## config.mk

```make
export PLATFORM = asap7
export DESIGN_NAME = d_bit_tx_flat
export DESIGN_NICKNAME = d
export VERILOG_FILES = /design/src/rtl/d_bit_tx_if.sv /design/src/rtl/d_bit_tx.sv /design/src/flat_wrapper.sv
export SDC_FILE = /design/constraint.sdc
export NUM_CORES = 1
export LEC_CHECK = 0
export ABC_AREA = 1
export BUFFER_PORTS_ARGS = -buffer_cell BUFx2_ASAP7_75t_R
export CAP_MARGIN = 15
export CELL_PAD_IN_SITES_DETAIL_PLACEMENT = 1
export CELL_PAD_IN_SITES_GLOBAL_PLACEMENT = 1
export CORE_ASPECT_RATIO = 2
export CORE_MARGIN = 1.5
export CORE_UTILIZATION = 45
export CORNER = BC
export DETAILED_ROUTE_END_ITERATION = 10
export PLACE_DENSITY_LB_ADDON = 0.15
export REMOVE_ABC_BUFFERS = 1
export SLEW_MARGIN = 25
export SYNTH_ARGS = -nofsm -noshare
export SYNTH_HDL_FRONTEND = slang
export SYNTH_SLANG_ARGS = --single-unit
```

## constraint.sdc

```tcl
# times in ps, capacitances in fF
create_clock -name clk -period 310 [get_ports clk]
set_input_delay 15.5 -clock clk [delete_from_list [all_inputs] [get_ports clk]]
set_output_delay 15.5 -clock clk [all_outputs]
set_load 1 [all_outputs]
```

## src/rtl/d_bit_tx_if.sv

```systemverilog
// Word handshake and serial line bundle for d_bit_tx.
// The slave view belongs to the transmitter. The master view belongs to whatever supplies the words.
interface d_bit_tx_if #(
  parameter int WIDTH = 8
);
  logic [WIDTH-1:0] word_in;
  logic             word_valid;
  logic             word_ready;
  logic             d_out;
  logic             d_valid;
  logic             d_last;
  logic             busy;

  modport master (
    output word_in, word_valid,
    input  word_ready, d_out, d_valid, d_last, busy
  );

  modport slave (
    input  word_in, word_valid,
    output word_ready, d_out, d_valid, d_last, busy
  );
endinterface

```

## src/rtl/d_bit_tx.sv

```systemverilog
// Parallel-in/serial-out bit transmitter with a programmable idle gap between words.
// The bus interface WIDTH must match this module's WIDTH.
module d_bit_tx #(
  parameter int WIDTH     = 8,
  parameter int GAP       = 1,
  parameter int MSB_FIRST = 1
) (
  input  logic        clk,
  input  logic        reset,
  d_bit_tx_if.slave   bus
);
  localparam int BW = $clog2(WIDTH);
  localparam logic [BW-1:0] BIT_LAST = BW'(WIDTH - 1);
  localparam logic [BW-1:0] BIT_PEN  = BW'(WIDTH - 2);
  localparam logic [3:0]    GAP_LAST = (GAP > 0) ? 4'(GAP - 1) : 4'd0;

  typedef enum logic [1:0] {ST_IDLE, ST_SHIFT, ST_GAP} state_t;

  state_t           state;
  logic [BW-1:0]    bit_cnt;
  logic [3:0]       gap_cnt;
  logic [WIDTH-1:0] sr;
  logic             d_out_r, d_valid_r, d_last_r;
  logic             word_ready_c, accept;

  // The shift register holds the bits still to be sent, next bit at the head.
  function automatic logic first_bit(input logic [WIDTH-1:0] v);
    return (MSB_FIRST != 0) ? v[WIDTH-1] : v[0];
  endfunction

  function automatic logic [WIDTH-1:0] advance(input logic [WIDTH-1:0] v);
    return (MSB_FIRST != 0) ? {v[WIDTH-2:0], 1'b0} : {1'b0, v[WIDTH-1:1]};
  endfunction

  always_comb begin
    word_ready_c = 1'b0;
    unique case (state)
      ST_IDLE:  word_ready_c = 1'b1;
      ST_SHIFT: word_ready_c = (GAP == 0) && (bit_cnt == BIT_LAST);
      ST_GAP:   word_ready_c = (gap_cnt == GAP_LAST);
      default:  word_ready_c = 1'b0;
    endcase
    if (reset) word_ready_c = 1'b0;
  end

  assign accept = bus.word_valid && word_ready_c;

  always_ff @(posedge clk) begin
    if (reset) begin
      state     <= ST_IDLE;
      bit_cnt   <= '0;
      gap_cnt   <= '0;
      sr        <= '0;
      d_out_r   <= 1'b0;
      d_valid_r <= 1'b0;
      d_last_r  <= 1'b0;
    end else if (accept) begin
      state     <= ST_SHIFT;
      bit_cnt   <= '0;
      gap_cnt   <= '0;
      sr        <= advance(bus.word_in);
      d_out_r   <= first_bit(bus.word_in);
      d_valid_r <= 1'b1;
      d_last_r  <= 1'b0;
    end else begin
      unique case (state)
        ST_SHIFT: begin
          if (bit_cnt == BIT_LAST) begin
            state     <= (GAP > 0) ? ST_GAP : ST_IDLE;
            bit_cnt   <= '0;
            gap_cnt   <= '0;
            d_out_r   <= 1'b0;
            d_valid_r <= 1'b0;
            d_last_r  <= 1'b0;
          end else begin
            bit_cnt   <= bit_cnt + 1'b1;
            sr        <= advance(sr);
            d_out_r   <= first_bit(sr);
            d_valid_r <= 1'b1;
            d_last_r  <= (bit_cnt == BIT_PEN);
          end
        end
        ST_GAP: begin
          if (gap_cnt == GAP_LAST) begin
            state   <= ST_IDLE;
            gap_cnt <= '0;
          end else begin
            gap_cnt <= gap_cnt + 4'd1;
          end
        end
        default: ;
      endcase
    end
  end

  assign bus.word_ready = word_ready_c;
  assign bus.d_out      = d_out_r;
  assign bus.d_valid    = d_valid_r;
  assign bus.d_last     = d_last_r;
  assign bus.busy       = (state != ST_IDLE);
endmodule

```

## src/flat_wrapper.sv

```systemverilog
// flat-port wrapper written by rule: the top's interface ports become plain ports
module d_bit_tx_flat 
#(
  parameter int WIDTH     = 8,
  parameter int GAP       = 1,
  parameter int MSB_FIRST = 1
)
  (clk, reset, bus_word_in, bus_word_valid, bus_word_ready, bus_d_out, bus_d_valid, bus_d_last, bus_busy);
  d_bit_tx_if #(.WIDTH(WIDTH)) bus_i ();
  input  logic clk;
  input  logic reset;
  input wire logic [$bits(bus_i.word_in)-1:0] bus_word_in;
  input wire logic [$bits(bus_i.word_valid)-1:0] bus_word_valid;
  output wire logic [$bits(bus_i.word_ready)-1:0] bus_word_ready;
  output wire logic [$bits(bus_i.d_out)-1:0] bus_d_out;
  output wire logic [$bits(bus_i.d_valid)-1:0] bus_d_valid;
  output wire logic [$bits(bus_i.d_last)-1:0] bus_d_last;
  output wire logic [$bits(bus_i.busy)-1:0] bus_busy;
  assign bus_i.word_in = bus_word_in;
  assign bus_i.word_valid = bus_word_valid;
  assign bus_word_ready = bus_i.word_ready;
  assign bus_d_out = bus_i.d_out;
  assign bus_d_valid = bus_i.d_valid;
  assign bus_d_last = bus_i.d_last;
  assign bus_busy = bus_i.busy;
  d_bit_tx #(.WIDTH(WIDTH), .GAP(GAP), .MSB_FIRST(MSB_FIRST)) u_core (.clk(clk), .reset(reset), .bus(bus_i));
endmodule
```

==> impl_metrics.yaml, run 1 <==
worst_setup_path:
  path_max_fanout: 14
  cp_cell_sequence: "INVx4 > NAND2x1 > AO21x1 > NOR2x1 > NOR2x1 > AOI21x1"
  crit_slowest_cell: "AO21x1"
  r2r_start: "u_core.state[0]"
  critPathArrivalTime_ps: 226
  regToRegSetupSlack_ps: 107
  cp-end-kind: "register"
  crit_path_start_kind: "register"
  path_common_cell: "NOR2x1"
  worstSetupPathType: "reg -> reg"
  worstPathRequired_ps: 333
  r2r-end: "u_core.sr[3]"
  crit_end: "u_core.sr[3]"
  reg2regPathDepth: 6
  slowest_delay_ps: 57
  startpoint: "u_core.state[0]"
layout:
  drive_above_1_share: 0.322
  area_delta_synth_final_pct: 16.6
  fin_nets: 164
  register_area_um2: 5.54
  layout_commonest_cell: "BUFx2"
  fillers: 269
  instances_no_fill: 214
  design_area_um2: 19.3
  multi_input_area_um2: 9.17
  insertedDiodeCount: 0
  final_cell_mix: "23 x BUFx2, 20 x INVx1, 19 x DFFHQNx1, 18 x NOR2x1, 17 x NAND2x1"
clocking:
  clock-sinks: 19
  h-tree-depth: 1
  cts.path.max_buffers: 2
  cts_buffers: 3
  cts_resized: 0
  path_clk_slew_ps: 24
  insertion_delay_ps: 33
  cts_root_buffer: "BUFx2"
  cts_tree: "built"
  cts_setup_buffers: 0
floorplan:
  core_um2: 35.7
  initial_core_util: 0.465
  die_height_um: 11.6
  dieArea_um2: 84.5
  dieWidth_um: 7.29
  rows: 31
  io_pins: 16
logic_synthesis:
  synth_area_um2: 16.6
  yosysSeqAreaShare: 0.334
  postSynthAreaPerCell_um2: 0.125
  synth_seq_cells: 19
  yosys.area_share.adder: 0
  synth_comb_area_leader: "simple AND/OR/NAND/NOR gates"
  syn_inst: 133
  synth.distinct_cells: 25
  postSynth.asyncResetShare: 0
  synth_simple_gate_area_frac: 0.389
  synth_xor_xnor_area_share: 0
  synth-compound-area-share: 0.163
  synth_flop_cell: "DFFHQNx1"
  yosysWarnings: 1
drt:
  first_iter_violations: 34
  wl_per_cell_um: 1.31
  via_per_inst: 4.86
  drt-total-wl_um: 280
  drc: 0
  postRouteAntennaNets: 0
  vias: 1039
  drt_pass1_iterations: 2
timing:
  rsz0062_at_grt: "false"
  finalHoldViolCount: 0
  min_period_ps: 203
  setup_tns_ps: 0
  setup_viol: 0
  setup_slack_ps: 107
  fin_skew_ps: 2.11
  max_freq_mhz: 4930
  min_period_over_period: 0.654
  drv_slew: 0
  max_slew_margin: 0.624
  worst_pin_slew_ps: 120
pwr:
  ir_drop_v: 0.00286
  p_leak_uw: 0.0108
  p_per_area_nw_per_um2: 9360
  total_power_uw: 181
place:
  gp_congestion: 0.524
  numPortBuffers: 15
  place_inst: 206
  place_area_um2: 18.8
  place_ws_ps: 101
  dp_hpwl_um: 243
global_routing:
  grt_max_degree: 15
  grt_util_all_layers: 0.0462
  grt_pass1_vias: 1155
  grt_pass1_wl_um: 499
  gr-total-overflow: 0
worst_hold_path:
  min_path_type: "in -> reg"
job:
  drv_cap: 0
outcome:
  status: "complete, no violations"
[worst min-delay path by stage]
stage / startpoint / to / slack [ps] / cells after the start
final: bus_word_in[3] / u_core.sr[4] / 5 / 4
after global routing: bus_word_in[1] / u_core.sr[2] / 3 / 4
after CTS: bus_word_in[1] / u_core.sr[2] / 4 / 4
after detailed placement: bus_word_in[7] / u_core.bus.d_out / 33 / 3
after global placement: bus_word_in[7] / u_core.bus.d_out / 32 / 3
after floorplan: reset / u_core.sr[1] / 10 / 1
[Yosys cell counts, drive strengths merged, types with 2 or more instances]
library cell	instances	area (um^2)
AND4	5	0.583
OAI21	4	0.467
NAND3	7	1.25
AND3	5	0.437
OA21	6	0.612
DFFHQN	19	5.54
BUF	4	0.729
NAND2	19	1.78
AOI21	7	0.816
INV	24	1.15
AOI211	2	0.350
AO21	4	0.350
AND2	4	0.350
NOR2	20	1.87
[through the flow]
stage | util | hold WS, ps
3_5_place_dp | 0.526 | 33.0
5_1_grt | 0.542 | 3.32
6_report | 0.542 | 5.04
3_3_place_gp | 0.526 | 32.2
4_1_cts | 0.542 | 4.41
2_1_floorplan | - | 10.2
[critical path, delay by kind of cell (launching register included)]
kind,cells,cell delay [ps]
AOI/OAI and AO/OA,2,67
buffers and inverters,1,13
DFF,1,56
and+or+nand+nor,3,51
[kinds of logic after synthesis]
| family | count (synthesis) |
|---|---|
| AO/OA/AOI/OAI | 24 |
| flip-flops | 19 |
| buffers and inverters | 28 |
| AND/OR/NAND/NOR | 62 |
[where the power goes]
group	leakage, uW	switching [uW]	total, uW	internal, uW
clock network	0.000174	28.7	46.0	17.3
logic	0.00748	21.0	35.4	14.5
registers	0.00311	2.86	99.6	96.8
[metal layers]
layer  track usage  vias to the layer above  wire length [um]
M7               0                        -                 0
M1               -                      458                 -
M6               0                        0                 0
M2          0.0756                      550                96
M5          0.0202                        0                10
M4          0.0194                       11                15
M3           0.107                       20               158
[registers in the layout, summed over array words and instances, names as in the netlist]
name and count:
u_core.bus.d_last 1, u_core.gap_cnt 4, u_core.state 2, u_core.sr 7, u_core.bit_cnt 3, u_core.bus.d_out 1, u_core.bus.d_valid 1
[cell type report]
type	instances	area share
Multi-Input combinational cell	86	0.474
Sequential cell	19	0.286
Tap cell	62	0.0934
Timing Repair Buffer	19	0.0716
Inverter	24	0.0595
Clock buffer	4	0.0151
[what timing repair did]
action / CTS / global route
hold buffers: 4 / 0
setup endpoints to repair: 0 / 0
endpoints found under the hold margin: 7 / 0
No activity file was read; power rests on OpenSTA's default activity.
==> run 2, diff against run 1 <==
CORE_UTILIZATION = 40   (was 45)
clock period = 170 ps   (was 310 ps; I/O delays follow)
==> impl_metrics.yaml, run 2 (synthesis results as in run 1) <==
clocking:
  clock-sinks: 19
  cts_tree: "built"
  cts.path.max_buffers: 2
  h-tree-depth: 1
  path_clk_slew_ps: 23
  cts_root_buffer: "BUFx2"
  cts_buffers: 3
  insertion_delay_ps: 34
timing:
  setup_slack_ps: 5.54
  worst_pin_slew_ps: 47.8
  fin_skew_ps: 2.88
  min_period_over_period: 0.967
  drv_slew: 0
  min_period_ps: 164
  max_freq_mhz: 6080
  finalHoldViolCount: 0
  setup_viol: 0
  rsz0062_at_grt: "true"
  max_slew_margin: 0.851
global_routing:
  gr-total-overflow: 0
  grt_util_all_layers: 0.0455
  grt_pass1_wl_um: 540
  grt_use_m3: 0.109
  grt_pass1_vias: 1255
  m2_usage: 0.0730
  m4_usage: 0.0165
  top_usage_layer: "M3"
  grt_max_degree: 15
layout:
  insertedDiodeCount: 0
  design_area_um2: 21.3
  final_cell_mix: "29 x BUFx2, 20 x INVx1, 19 x DFFHQNx1, 17 x NAND2x1, 17 x NOR2x1"
  top_register: "u_core.sr"
  layout_commonest_cell: "BUFx2"
  drive_above_1_share: 0.410
  reg_top3: "u_core.sr x7, u_core.gap_cnt x4, u_core.bit_cnt x3"
  area_delta_synth_final_pct: 28.6
  fillers: 317
  largest_register_ff_count: 7
  fin_nets: 185
floorplan:
  dieWidth_um: 7.55
  die_height_um: 12.1
  dieArea_um2: 91.5
  rows: 33
  io_pins: 16
  core_um2: 40.4
  initial_core_util: 0.411
worst_setup_path:
  cp-end-kind: "output port"
  crit_slowest_cell: "DFFHQNx1"
  cp_cell_sequence: "NAND2x2 > OAI21x1 > NAND2x1 > INVx1 > BUFx3"
  crit_path_start_kind: "register"
  worstPathRequired_ps: 162
  critPathBufInv: 2
  critPathArrivalTime_ps: 156
  slowest_delay_ps: 46
  path_max_fanout: 5
  worstSetupPathType: "reg -> out"
  crit_family: "flip-flops"
place:
  dp_hpwl_um: 270
  numPortBuffers: 15
  gp_congestion: 0.538
  place_ws_ps: 4.27
  place_area_um2: 20.0
pwr:
  total_power_uw: 346
  p_sw_uw: 101
  power.share.combinational: 0.231
  ir_drop_v: 0.00474
  p_seq_frac: 0.524
  p_leak_uw: 0.0128
  p_per_area_nw_per_um2: 16200
  p_int_uw: 245
  pwr-share-clk: 0.245
  p_sw_frac: 0.292
drt:
  vias: 1144
  postRouteAntennaNets: 0
  wl_per_cell_um: 1.36
  drt_pass1_iterations: 2
  drt-total-wl_um: 325
  drc: 0
  first_iter_violations: 12
  via_per_inst: 4.79
job:
  drv_cap: 0
outcome:
  status: "complete, no violations"
worst_hold_path:
  min_path_type: "in -> reg"
==> run 2: changes by cell type in the layout (fill, tap and decap cells not counted), sizes merged <==
| cell | before | now |
|---|---|---|
| BUF | 23 | 44 |
==> run 2: per-stage QoR <==
step                      hold WS [ps]  setup TNS [ps]  cells   util
after floorplan                   3.23            -235    129      -
after global placement            24.9               0    222  0.495
after detailed placement          25.3               0    222  0.495
after CTS                        0.619               0    236  0.520
after global routing             0.954           -2.60    239  0.528
final                             1.60               0    239  0.528
==> run 2: final timing paths <==
kind / slack [ps] / start / cells past startpoint / to
setup / recovery: 6 / u_core.gap_cnt[1] / 5 / bus_word_ready
hold / removal: 2 / reset / 3 / u_core.sr[4]
setup reg to reg: 9 / u_core.gap_cnt[1] / 6 / u_core.sr[6]
hold reg to reg: 49 / u_core.sr[7] / 2 / u_core.bus.d_out
==> run 2: what timing repair did <==
action / 4_1_cts / 5_1_grt
setup buffers: 0 / 2
hold buffers: 10 / 1
setup endpoints to repair: 0 / 7
endpoints found under the hold margin: 8 / 1
resized for setup: 0 / 2
==> run 2: worst reg2reg max path: stages, from the launching register on <==
cell	delay, ps
DFFHQNx1	46
NAND2x2	15
OAI21x1	19
NAND3x2	28
BUFx3	25
NAND3x1	10
AOI21x1	9
==> run 2: metal layers <==
metal  vias to the layer above  wire (um)
M5                           2          9
M3                          29        192
M7                           -          0
M6                           0          0
M4                          12         15
M2                         601        108
M1                         500          -
==> run 2: layout make-up <==
class                           count  area (um^2)  area share
Clock buffer                        4        0.292      0.0137
Timing Repair Buffer               40         3.19       0.150
Inverter                           24         1.15      0.0540
Sequential cell                    19         5.54       0.260
Multi-Input combinational cell     86         9.23       0.433
Tap cell                           66         1.92      0.0902
==> run 2: power groups by stage <==
stage               Combinational (uW)  Sequential, uW  Clock (uW)
detailed placement                73.0             188           0
CTS                               78.1             181        86.6
finish                            79.8             181        84.6
global placement                  72.0             188           0
global route                      83.6             182        91.3
floorplan                         47.7             188           0
